$ cat src/rtl/nim_match_ctrl.sv
// ============================================================================
// Module   : nim_match_ctrl
// Purpose  : Match-level controller for the Nim game. It launches rounds,
//            runs the per-turn countdown and awards round points. It ends
//            the match at WIN_SCORE and drives two BCD turn-time digits.
// Options  : NIM_TURN_TIMER_EN - compiles in the turn timer, the prescaler
//            and the timeout path. When undefined, rounds end only via
//            round_over_i and the digits are constant.
// Revision : 1.0 - initial release
// ============================================================================
`default_nettype none

module nim_match_ctrl #(
  parameter int unsigned TICK_DIV     = 100_000_000,
  parameter int unsigned TURN_SECONDS = 15,
  parameter int unsigned WIN_SCORE    = 5
) (
  input  logic       clk,
  input  logic       reset,
  input  logic       start_i,
  input  logic       move_done_i,
  input  logic       round_over_i,
  input  logic       winner_i,
  input  logic       player_turn_i,
  output logic       game_start_o,
  output logic       inc_left_o,
  output logic       inc_right_o,
  output logic       timeout_o,
  output logic [3:0] sec_tens_o,
  output logic [3:0] sec_ones_o,
  output logic [3:0] score_left_o,
  output logic [3:0] score_right_o,
  output logic       match_over_o
);

  localparam logic [3:0] c_TENS = 4'(TURN_SECONDS / 10);
  localparam logic [3:0] c_ONES = 4'(TURN_SECONDS % 10);
  localparam logic [3:0] c_WIN  = 4'(WIN_SCORE);

  typedef enum logic [2:0] {
    S_IDLE   = 3'd0,
    S_LAUNCH = 3'd1,
    S_PLAY   = 3'd2,
    S_AWARD  = 3'd3,
    S_CHECK  = 3'd4,
    S_BREAK  = 3'd5,
    S_DONE   = 3'd6
  } state_t;

  state_t     state_q;
  logic       game_start_q;
  logic       inc_left_q;
  logic       inc_right_q;
  logic       match_over_q;
  logic       win_q;          // latched round winner, 1 = right
  logic [3:0] score_left_q;
  logic [3:0] score_right_q;

`ifdef NIM_TURN_TIMER_EN
  localparam int unsigned c_PW = (TICK_DIV > 1) ? $clog2(TICK_DIV) : 1;

  logic [c_PW-1:0] presc_q;
  logic [3:0]      tens_q;
  logic [3:0]      ones_q;
  logic            timeout_q;
  logic            tick_d;
  logic            timer_zero_d;
  logic [3:0]      tens_dec_d;
  logic [3:0]      ones_dec_d;

  // Tick detect and one-step BCD decrement of the turn timer
  always_comb begin
    tick_d       = (presc_q == c_PW'(TICK_DIV - 1));
    timer_zero_d = (tens_q == 4'd0) && (ones_q == 4'd0);
    if (ones_q == 4'd0) begin
      ones_dec_d = 4'd9;
      tens_dec_d = tens_q - 4'd1;
    end else begin
      ones_dec_d = ones_q - 4'd1;
      tens_dec_d = tens_q;
    end
  end
`endif

  // Match FSM with registered pulse outputs, scores and turn timer
  always_ff @(posedge clk) begin
    if (reset) begin
      state_q       <= S_IDLE;
      game_start_q  <= 1'b0;
      inc_left_q    <= 1'b0;
      inc_right_q   <= 1'b0;
      match_over_q  <= 1'b0;
      win_q         <= 1'b0;
      score_left_q  <= 4'd0;
      score_right_q <= 4'd0;
`ifdef NIM_TURN_TIMER_EN
      timeout_q     <= 1'b0;
      presc_q       <= '0;
      tens_q        <= c_TENS;
      ones_q        <= c_ONES;
`endif
    end else begin
      // Pulses last exactly one cycle unless re-asserted below
      game_start_q <= 1'b0;
      inc_left_q   <= 1'b0;
      inc_right_q  <= 1'b0;
`ifdef NIM_TURN_TIMER_EN
      timeout_q    <= 1'b0;
`endif
      case (state_q)
        S_IDLE, S_DONE: begin
          if (start_i) begin
            state_q       <= S_LAUNCH;
            score_left_q  <= 4'd0;
            score_right_q <= 4'd0;
            match_over_q  <= 1'b0;
          end
        end
        S_BREAK: begin
          if (start_i) state_q <= S_LAUNCH;
        end
        S_LAUNCH: begin
          game_start_q <= 1'b1;
          state_q      <= S_PLAY;
`ifdef NIM_TURN_TIMER_EN
          tens_q       <= c_TENS;
          ones_q       <= c_ONES;
          presc_q      <= '0;
`endif
        end
        S_PLAY: begin
          // A finished round beats both a move commit and a timeout
          if (round_over_i) begin
            win_q   <= winner_i;
            state_q <= S_AWARD;
          end
`ifdef NIM_TURN_TIMER_EN
          else if (move_done_i) begin
            tens_q  <= c_TENS;
            ones_q  <= c_ONES;
            presc_q <= '0;
          end else if (tick_d) begin
            presc_q <= '0;
            if (timer_zero_d) begin
              // The player who ran out of time loses the round
              win_q     <= ~player_turn_i;
              timeout_q <= 1'b1;
              state_q   <= S_AWARD;
            end else begin
              tens_q <= tens_dec_d;
              ones_q <= ones_dec_d;
            end
          end else begin
            presc_q <= presc_q + 1'b1;
          end
`endif
        end
        S_AWARD: begin
          if (win_q) begin
            inc_right_q <= 1'b1;
            if (score_right_q < c_WIN) score_right_q <= score_right_q + 4'd1;
          end else begin
            inc_left_q <= 1'b1;
            if (score_left_q < c_WIN) score_left_q <= score_left_q + 4'd1;
          end
          state_q <= S_CHECK;
        end
        S_CHECK: begin
          if ((win_q ? score_right_q : score_left_q) == c_WIN) begin
            state_q      <= S_DONE;
            match_over_q <= 1'b1;
          end else begin
            state_q <= S_BREAK;
          end
        end
        default: state_q <= S_IDLE;
      endcase
    end
  end

  assign game_start_o  = game_start_q;
  assign inc_left_o    = inc_left_q;
  assign inc_right_o   = inc_right_q;
  assign match_over_o  = match_over_q;
  assign score_left_o  = score_left_q;
  assign score_right_o = score_right_q;

`ifdef NIM_TURN_TIMER_EN
  assign timeout_o  = timeout_q;
  assign sec_tens_o = tens_q;
  assign sec_ones_o = ones_q;
`else
  assign timeout_o  = 1'b0;
  assign sec_tens_o = c_TENS;
  assign sec_ones_o = c_ONES;
`endif

endmodule

`default_nettype wire

$ cat config.mk
export PLATFORM = ihp-sg13g2
export DESIGN_NAME = nim_match_ctrl
export DESIGN_NICKNAME = d
export VERILOG_FILES = /design/src/rtl/nim_match_ctrl.sv
export SDC_FILE = /design/constraint.sdc
export NUM_CORES = 1
export LEC_CHECK = 0
export BUFFER_PORTS_ARGS = -buffer_cell sg13g2_buf_2
export CORE_MARGIN = 24
export CORE_UTILIZATION = 40
export DETAILED_ROUTE_END_ITERATION = 6
export REMOVE_ABC_BUFFERS = 1
export SLEW_MARGIN = 20
export SYNTH_ARGS = -nofsm -noshare
export SYNTH_HDL_FRONTEND = slang
export SYNTH_SLANG_ARGS = --single-unit
$ cat constraint.sdc
create_clock -name clk -period 1.54 [get_ports clk]
set_input_delay 0.308 -clock clk [delete_from_list [all_inputs] [get_ports clk]]
set_output_delay 0.308 -clock clk [all_outputs]
set_load 0.005 [all_outputs]
==> impl_metrics.py, run 1 <==
metrics = {
    "sta": {
        "tightestPinTransition_ns": 0.276,
        "slew_viol_final": 0,
        "finalClockSkew_ns": 0.00598,
        "timing.final.crit_period_ns": 1.08,
        "slew_headroom": 0.890,
        "timing.fmax_ghz": 0.924,
        "grt_setup_unrepaired": "false",
        "setup_viol": 0,
        "finalCritPeriodShare": 0.703,
        "hold_viol": 0,
        "setup_tns_ns": 0,
        "drv_fanout": 0,
    },
    "cells_and_area": {
        "regArea_um2": 784,
        "area_delta_synth_final_pct": 16.2,
        "finish.net_count": 150,
        "utilization": 0.490,
        "drive_gt1_frac": 0.170,
        "n_fill_cell": 236,
        "diodes": 0,
        "multi_input_area_um2": 650,
    },
    "clock_network": {
        "insertion_delay_ns": 0.18,
        "cts-root-buf": "buf_2",
        "cts_setup_buffers": 0,
        "clock_sinks": 16,
        "cts_hold_buf": 0,
        "cts_tree": "built",
        "cts_resized": 0,
        "clkSlewWorstSetupHoldPaths_ns": 0.05,
        "cts_max_path_buffers": 2,
        "htreeDepth": 2,
        "cts-buffers-inserted": 5,
    },
    "die": {
        "io_pins": 28,
        "die_y_um": 112,
        "coreArea_um2": 3830,
        "die_w_um": 112,
        "initial_core_util": 0.421,
        "placementRows": 16,
        "taps": 0,
        "dieArea_um2": 12400,
    },
    "hold_path": {
        "min_to": "win_q$_SDFFE_PP0P_",
        "hold_depth": 2,
        "hold_class": "in2reg",
        "min_from": "reset",
    },
    "route": {
        "routedWlPerCell_um": 20.2,
        "wl_um": 2840,
        "vias": 723,
        "wl_metal2_um": 1570,
        "viasPerCell": 5.13,
        "first_iter_violations": 43,
        "wl_metal3_um": 1240,
        "final_antenna_net_count": 0,
        "wl_metal4_um": 32,
        "drc": 0,
        "drtPass1Iterations": 4,
    },
    "logic_synthesis": {
        "yosys-top-cells-area": "dfrbpq_1 49%, o21ai_1 5.6%, a21oi_1 4.5%",
        "netlist_instances": 105,
        "ys_top_cells_by_count": "16 x dfrbpq_1, 10 x buf_1, 10 x o21ai_1",
        "ys.flop_type": "dfrbpq_1",
        "yosys_warnings": 1,
        "yosys.area.top_type": "dfrbpq_1",
        "ys_seq_area_frac": 0.485,
        "synth_area_um2": 1610,
        "synth_area_per_cell_um2": 15.4,
        "yosysMostFrequentCell": "dfrbpq_1",
        "synth_cell_types": 28,
        "ys_ff_latch": 16,
        "synth_top_area_frac": 0.485,
    },
    "power": {
        "ir_drop_v": 0.00335,
        "power_uw": 820,
        "power.density_nw_per_um2": 437,
        "power_leakage_uw": 0.128,
    },
    "flow_run": {
        "maxCapViolations": 0,
    },
    "critical_path": {
        "critical_path_class": "reg2reg",
        "endpoint_kind": "flop",
        "worstSetupStartpoint": "state_q[1]$_SDFFE_PP0P_",
        "ff2ff_path_depth": 5,
        "worstPathArrival_ns": 1.16,
        "cp_max_fo": 7,
        "rrSetupSlack_ns": 0.46,
        "required_ns": 1.61,
        "reg2reg_from": "state_q[1]$_SDFFE_PP0P_",
        "startpoint_type": "flop",
        "r2r-end": "score_right_o[1]$_SDFFE_PP0P_",
    },
    "global_routing": {
        "grt_pass1_wl_um": 4520,
        "grt_pass1_vias": 734,
        "grt_max_degree": 9,
        "gr-total-overflow": 0,
        "grt_util_all_layers": 0.0349,
        "antenna_found_initial": 0,
    },
    "run_status": {
        "outcome": "finished, final reports clean",
    },
    "place": {
        "place_hpwl_um": 2310,
        "gp_congestion": 0.477,
        "io_buffers": 16,
    },
}
## sequential cells by signal, summed over array words and instances, names as in the netlist
register and flops:
win_q 1, game_start_o 1, state_q 3, match_over_o 1
score_left_o 4, inc_left_o 1, inc_right_o 1, score_right_o 4
## power breakdown
part	internal, µW	switching [µW]
clock	64.1	89.3
combinational	29.3	48.2
sequential	579	9.91
total	673	147
## placed cells by master, fill, tap and decap left out, types with 2 or more instances in the layout
cell	count
nor4_1	2
nor3_1	4
buf_1	6
tielo	6
nand3b_1	4
dfrbpq_1	16
nand3_1	3
and2_1	4
a21oi_1	8
nor2b_1	5
nand2_1	9
inv_1	5
nor2_1	7
tiehi	19
o21ai_1	10
a221oi_1	2
buf_2	21
## critical path, stage by stage, from the launching register on
cell,delay [ns]
dfrbpq_1,0.25
nand3b_1,0.28
buf_1,0.15
or3_2,0.19
nand3_1,0.05
o21ai_1,0.04
## per-stage QoR
stage | cell area [µm²] | hold WS, ns | cells | setup WS (ns)
after floorplan | 1640 | 0.279 | 114 | 0.591
after global placement | 1830 | 0.285 | 136 | 0.482
after detailed placement | 1830 | 0.289 | 136 | 0.452
after CTS | 1880 | 0.259 | 141 | 0.439
after global routing | 1880 | 0.251 | 141 | 0.336
final | 1880 | 0.269 | 141 | 0.458
## logic make-up after synthesis
logic type                share of synthesized area
AOI/OAI and AO/OA                             0.136
xor gates and xnor gates                    0.00899
buffers and inverters                         0.103
DFF                                           0.485
other                                       0.00899
and+or+nand+nor                               0.257
## how the worst max path moves through the flow
stage | to | cells past startpoint | slack (ns)
2_1_floorplan | score_right_o[1]$_SDFFE_PP0P_ | 4 | 0.59
3_3_place_gp | score_right_o[0]$_SDFFE_PP0P_ | 6 | 0.48
3_5_place_dp | score_right_o[0]$_SDFFE_PP0P_ | 6 | 0.45
4_1_cts | score_right_o[0]$_SDFFE_PP0P_ | 6 | 0.44
5_1_grt | score_right_o[0]$_SDFFE_PP0P_ | 6 | 0.34
6_report | score_right_o[1]$_SDFFE_PP0P_ | 5 | 0.46
## layout make-up
class                           count  area share
Timing Repair Buffer               22       0.101
Clock buffer                        5      0.0242
Inverter                            5      0.0145
Multi-Input combinational cell     68       0.346
Tie cell                           25      0.0967
Sequential cell                    16       0.418
## routing by layer
layer | part of all wire | up-vias | global-route usage
Metal1 | - | 406 | -
Metal2 | 0.55 | 310 | 0.0913
Metal3 | 0.43 | 7 | 0.0530
Metal4 | 0.011 | 0 | 0
Metal5 | 0 | - | 0
Note: power is estimated with default switching activity, not from simulation.
==> inputs of run 2 (changes only) <==
--- a/config.mk
+++ b/config.mk
@@ -5,6 +5,7 @@
 export SDC_FILE = /design/constraint.sdc
 export NUM_CORES = 1
 export LEC_CHECK = 0
+export ABC_AREA = 1
 export BUFFER_PORTS_ARGS = -buffer_cell sg13g2_buf_2
 export CORE_MARGIN = 24
 export CORE_UTILIZATION = 40
==> constraint.sdc (replaced) <==
create_clock -name clk -period 1 [get_ports clk]
set_input_delay 0.2 -clock clk [delete_from_list [all_inputs] [get_ports clk]]
set_output_delay 0.2 -clock clk [all_outputs]
set_load 0.005 [all_outputs]
==> run 2 against run 1 <==
  * Critical path type unchanged
  * Global-route usage about the same
  * Cell area increased by 4.7%
  * Critical path depth increased by 2
  * Die area increased by 0.71%
  * Cell count increased by 11%
  * Synthesized area increased by 1.2%
  * Non-clock buffer count decreased by 2
  * Utilization increased by 1.9 points
==> impl_metrics.py, run 2 <==
metrics = {
    "logic_synthesis": {
        "netlist_instances": 117,
        "yosys.area.top_type": "dfrbpq_1",
        "yosys_warnings": 1,
        "synth_cell_types": 25,
        "ys.flop_type": "dfrbpq_1",
        "yosys-top-cells-area": "dfrbpq_1 48%, nand2_1 8.9%, nor2_1 5.8%",
        "ys_ff_latch": 16,
        "yosysMostFrequentCell": "nand2_1",
        "ys_seq_area_frac": 0.479,
        "synth_top_area_frac": 0.479,
        "ys_top_cells_by_count": "20 x nand2_1, 16 x dfrbpq_1, 13 x nor2_1",
        "synth_area_um2": 1630,
        "synth_area_per_cell_um2": 14.0,
    },
    "critical_path": {
        "required_ns": 1.06,
        "worstPathArrival_ns": 0.95,
        "critical_path_class": "reg2reg",
        "endpoint_kind": "flop",
        "cp_max_fo": 6,
        "startpoint_type": "flop",
    },
    "sta": {
        "grt_setup_unrepaired": "false",
        "drv_fanout": 0,
        "slew_viol_final": 0,
        "finalClockSkew_ns": 0.00910,
        "slew_headroom": 0.938,
        "finalCritPeriodShare": 0.886,
        "setup_tns_ns": 0,
        "tightestPinTransition_ns": 0.155,
        "setup_viol": 0,
        "timing.fmax_ghz": 1.13,
        "hold_ws_ns": 0.164,
        "hold_viol": 0,
        "timing.final.crit_period_ns": 0.886,
    },
    "die": {
        "coreArea_um2": 3860,
        "placementRows": 16,
        "die_y_um": 112,
        "die_w_um": 112,
        "io_pins": 28,
        "initial_core_util": 0.423,
        "taps": 0,
        "dieArea_um2": 12500,
    },
    "cells_and_area": {
        "utilization": 0.509,
        "finish.net_count": 165,
        "area_delta_synth_final_pct": 20.2,
        "layout_common_cells": "22 x buf_2, 20 x nand2_1, 19 x tiehi, 13 x nor2_1, 13 x dfrbpq_1",
        "diodes": 0,
        "n_fill_cell": 248,
        "final_common_cell": "buf_2",
        "final_area_um2": 1970,
        "drive_gt1_frac": 0.250,
        "finalNonFillerCells": 156,
    },
    "route": {
        "drc": 0,
        "first_iter_violations": 47,
        "viasPerCell": 4.72,
        "wl_um": 2890,
        "final_antenna_net_count": 0,
        "wl_metal3_um": 1330,
        "wl_metal4_um": 67,
        "routedWlPerCell_um": 18.5,
        "wl_metal2_um": 1490,
        "drtPass1Iterations": 4,
        "vias": 737,
    },
    "clock_network": {
        "cts_max_path_buffers": 2,
        "cts-buffers-inserted": 5,
        "cts_setup_buffers": 0,
        "cts-root-buf": "buf_2",
        "insertion_delay_ns": 0.19,
        "clkSlewWorstSetupHoldPaths_ns": 0.05,
        "htreeDepth": 2,
        "clock_sinks": 16,
        "cts_tree": "built",
        "cts_hold_buf": 0,
    },
    "power": {
        "power.density_nw_per_um2": 818,
        "ir_drop_v": 0.00490,
        "power_leakage_uw": 0.121,
    },
    "run_status": {
        "outcome": "finished, final reports clean",
    },
    "global_routing": {
        "grt_pass1_vias": 770,
        "grt_pass1_wl_um": 4550,
        "gr-total-overflow": 0,
        "antenna_found_initial": 0,
        "grt_max_degree": 8,
        "grt_util_all_layers": 0.0350,
    },
    "place": {
        "dpl_cell_area_um2": 1910,
        "numPlacedInstances": 151,
        "io_buffers": 16,
        "place_hpwl_um": 2440,
        "gp_congestion": 0.482,
    },
    "hold_path": {
        "hold_class": "in2reg",
    },
    "flow_run": {
        "maxCapViolations": 0,
    },
}
-- run 2: cell types whose count changed in the layout (fill, tap and decap cells not counted), moves of 3 or more --
cell / previous run / this run
dfrbpq_2: 0 / 3
nor2b_1: 5 / 2
inv_1: 5 / 10
dfrbpq_1: 16 / 13
nand2_1: 9 / 20
nand2_2: 0 / 4
nor2_1: 7 / 13
nand3b_1: 4 / 1
o21ai_1: 10 / 2
nand3_1: 3 / 6
buf_1: 6 / 3
-- run 2: worst max-delay path, cell delays in order, from the launching register on --
cell,delay (ns)
dfrbpq_2,0.23
nor2_2,0.07
inv_1,0.06
nand3_1,0.13
buf_1,0.11
nand2_2,0.05
a21oi_2,0.05
nor2_1,0.05
-- run 2: metrics by stage --
step | setup WS, ns | power [µW]
2_1_floorplan | 0.147 | 1270
3_3_place_gp | 0.0942 | 1360
3_5_place_dp | 0.0810 | 1370
4_1_cts | 0.0517 | 1600
5_1_grt | 0.0167 | 1700
6_report | 0.114 | 1610
-- run 2: area by class of cell --
class | count | area [µm²] | area share
flip-flops and latches | 16 | 789 | 0.402
multi-input cells | 77 | 686 | 0.349
tie cells | 25 | 181 | 0.0923
repair buffers | 20 | 176 | 0.0896
inverters | 13 | 87.1 | 0.0443
clock buffers | 5 | 45.4 | 0.0231
-- run 2: final timing paths --
path | from | to | slack [ns] | depth (start not counted)
worst max-delay path | state_q[1]$_SDFFE_PP0P_ | score_left_o[2]$_SDFFE_PP0P_ | 0.11 | 7
worst min-delay path | reset | score_right_o[1]$_SDFFE_PP0P_ | 0.16 | 2
worst min register to register | match_over_o$_SDFFE_PP0P_ | match_over_o$_SDFFE_PP0P_ | 0.29 | 2
worst max register to register | state_q[1]$_SDFFE_PP0P_ | score_left_o[2]$_SDFFE_PP0P_ | 0.11 | 7
-- run 2: cells by family (layout without fill, tap and decap cells) --
family | count (synthesis) | after routing | synth area share
flip-flops | 16 | 16 | 0.479
other | 2 | 25 | 0.00888
AND/OR/NAND/NOR | 64 | 64 | 0.336
AO/OA/AOI/OAI | 13 | 13 | 0.0832
buffers and inverters | 22 | 38 | 0.0921
-- run 2: where the power goes --
group | internal (µW) | switching (µW) | total, µW
combinational | 139 | 210 | 349
sequential | 966 | 55.3 | 1020
clock | 98.7 | 138 | 237
-- run 2: metal layers --
layer	track usage	vias up	share of wire
Metal1	-	427	-
Metal2	0.0844	297	0.52
Metal3	0.0586	13	0.46
Metal4	0	0	0.023
Metal5	0	-	0
-- run 2: repair_timing --
item | 4_1_cts | 5_1_grt
gates resized for setup | 0 | 4
endpoints found under the setup margin | 0 | 6
hold endpoints to repair | 0 | 0
==> inputs of run 3 (changes only) <==
--- a/config.mk
+++ b/config.mk
@@ -5,7 +5,6 @@
 export SDC_FILE = /design/constraint.sdc
 export NUM_CORES = 1
 export LEC_CHECK = 0
-export ABC_AREA = 1
 export BUFFER_PORTS_ARGS = -buffer_cell sg13g2_buf_2
 export CORE_MARGIN = 24
 export CORE_UTILIZATION = 40
==> constraint.sdc (replaced) <==
create_clock -name clk -period 1 [get_ports clk]
set_input_delay 0.2 -clock clk [delete_from_list [all_inputs] [get_ports clk]]
set_output_delay 0.2 -clock clk [all_outputs]
set_load 0.1 [all_outputs]
==> run 3 against run 2 <==
  * Register-to-register slack got worse by 0.05 ns
  * Maximum frequency fell by 4.9%
  * Routed wire length fell by 0.42%
  * First-iteration DRC count rose by 19%
  * Critical path depth fell by 3
  * Sequential share of layout area rose by 0.64 points
  * Sequential cell count did not move
  * Critical path type unchanged
  * Highest routed layer unchanged
==> impl_metrics.py, run 3 (synthesized netlist as in run 1, its figures left out) <==
metrics = {
    "clock_network": {
        "clkSlewWorstSetupHoldPaths_ns": 0.05,
        "cts_max_path_buffers": 2,
        "cts-buffers-inserted": 5,
        "cts_tree": "built",
        "htreeDepth": 2,
        "cts-root-buf": "buf_2",
        "clock_sinks": 16,
        "cts_hold_buf": 0,
        "insertion_delay_ns": 0.18,
    },
    "global_routing": {
        "antenna_found_initial": 0,
        "grt_pass1_wl_um": 4430,
        "grt_max_degree": 9,
        "grt_pass1_vias": 737,
        "gr-total-overflow": 0,
        "grt_util_all_layers": 0.0337,
    },
    "cells_and_area": {
        "area_delta_synth_final_pct": 19.2,
        "multi_input_area_um2": 653,
        "finalNonFillerCells": 147,
        "diodes": 0,
        "drive_gt1_frac": 0.177,
        "layout_common_cells": "21 x buf_2, 19 x tiehi, 15 x dfrbpq_1, 12 x buf_1, 10 x o21ai_1",
        "n_fill_cell": 248,
        "final_common_cell": "buf_2",
        "regArea_um2": 786,
        "finish.net_count": 156,
    },
    "critical_path": {
        "endpoint_kind": "flop",
        "cpMaxStageDelayCell": "dfrbpq_1",
        "rrSetupSlack_ns": 0.07,
        "cp_cell_sequence": "nand3b_1, or4_1, and2_1, a221oi_1",
        "required_ns": 1.04,
        "startpoint_type": "flop",
        "cp_slowest_stage_delay_ns": 0.24,
        "ff2ff_path_depth": 4,
        "reg2reg_from": "win_q$_SDFFE_PP0P_",
        "critical_path_class": "reg2reg",
        "cp_max_fo": 5,
        "r2r-end": "state_q[1]$_SDFFE_PP0P_",
        "worstPathArrival_ns": 0.97,
    },
    "sta": {
        "finalCritPeriodShare": 0.932,
        "finalClockSkew_ns": 0.00727,
        "setup_viol": 0,
        "timing.fmax_ghz": 1.07,
        "tightestPinTransition_ns": 0.217,
        "hold_viol": 0,
        "slew_headroom": 0.913,
        "hold_ws_ns": 0.189,
        "timing.final.crit_period_ns": 0.932,
        "slew_viol_final": 0,
        "drv_fanout": 0,
    },
    "route": {
        "final_antenna_net_count": 0,
        "viasPerCell": 4.90,
        "routedWlPerCell_um": 19.6,
        "wl_metal3_um": 1200,
        "vias": 720,
        "wl_metal4_um": 35,
        "wl_metal2_um": 1640,
        "drc": 0,
        "drtPass1Iterations": 4,
        "first_iter_violations": 56,
        "wl_um": 2880,
    },
    "hold_path": {
        "hold_class": "in2reg",
        "hold_depth": 3,
        "min_to": "win_q$_SDFFE_PP0P_",
        "min_from": "winner_i",
    },
    "die": {
        "coreArea_um2": 3830,
        "placementRows": 16,
        "io_pins": 28,
        "die_y_um": 112,
        "dieArea_um2": 12400,
        "die_w_um": 112,
        "taps": 0,
        "initial_core_util": 0.421,
    },
    "power": {
        "power.density_nw_per_um2": 703,
        "ir_drop_v": 0.00777,
        "power_leakage_uw": 0.121,
        "power_uw": 1350,
    },
    "place": {
        "place_hpwl_um": 2290,
        "numPlacedInstances": 141,
        "gp_congestion": 0.477,
        "io_buffers": 16,
    },
    "flow_run": {
        "maxCapViolations": 0,
    },
    "run_status": {
        "outcome": "finished, final reports clean",
    },
}
==> run 3: final cells by class <==
type | count | share of cell area
clock buffer | 5 | 0.0236
inverter | 5 | 0.0141
multi-input combinational | 68 | 0.339
sequential | 16 | 0.408
tie | 25 | 0.0943
timing repair buffer | 28 | 0.121
==> run 3: worst max-delay path: cells and delay by family, from the launching register on <==
family	cells	cell delay (ns)
AND/OR/NAND/NOR	3	0.42
AO/OA/AOI/OAI	1	0.14
flip-flops	1	0.24
==> run 3: where the power goes <==
part	switching (µW)	internal, µW	total (µW)
clock	138	98.9	237
sequential	16.5	894	910
combinational	158	47.9	205
total	312	1040	1350
==> run 3: metrics by stage <==
stage          utilization  TNS [ns]  instance area (µm²)  setup slack [ns]
4_1_cts              0.499         0                 1910            0.0524
5_1_grt              0.502  -0.00511                 1930          -0.00511
2_1_floorplan            -    -0.551                 1640            -0.221
3_3_place_gp         0.487         0                 1870            0.0775
3_5_place_dp         0.487         0                 1870            0.0753
6_report             0.502         0                 1930            0.0680
==> run 3: layer usage <==
layer | track usage | up-vias | share of wire
Metal4 | 0 | 0 | 0.012
Metal2 | 0.0875 | 296 | 0.57
Metal3 | 0.0515 | 6 | 0.42
Metal1 | - | 418 | -
Metal5 | 0 | - | 0
==> run 3: worst max path at each step <==
stage / startpoint / end / slack [ns] / cells after the start
5_1_grt: win_q$_SDFFE_PP0P_ / state_q[1]$_SDFFE_PP0P_ / -0.005 / 4
6_report: win_q$_SDFFE_PP0P_ / state_q[1]$_SDFFE_PP0P_ / 0.07 / 4
3_3_place_gp: win_q$_SDFFE_PP0P_ / state_q[1]$_SDFFE_PP0P_ / 0.08 / 4
4_1_cts: win_q$_SDFFE_PP0P_ / state_q[1]$_SDFFE_PP0P_ / 0.05 / 4
3_5_place_dp: win_q$_SDFFE_PP0P_ / state_q[1]$_SDFFE_PP0P_ / 0.08 / 4
2_1_floorplan: score_left_o[0]$_SDFFE_PP0P_ / state_q[1]$_SDFFE_PP0P_ / -0.22 / 4
==> run 3: timing repair <==
action,4_1_cts,5_1_grt
resized for setup,0,2
setup buffers,0,1
setup endpoints to repair,0,6
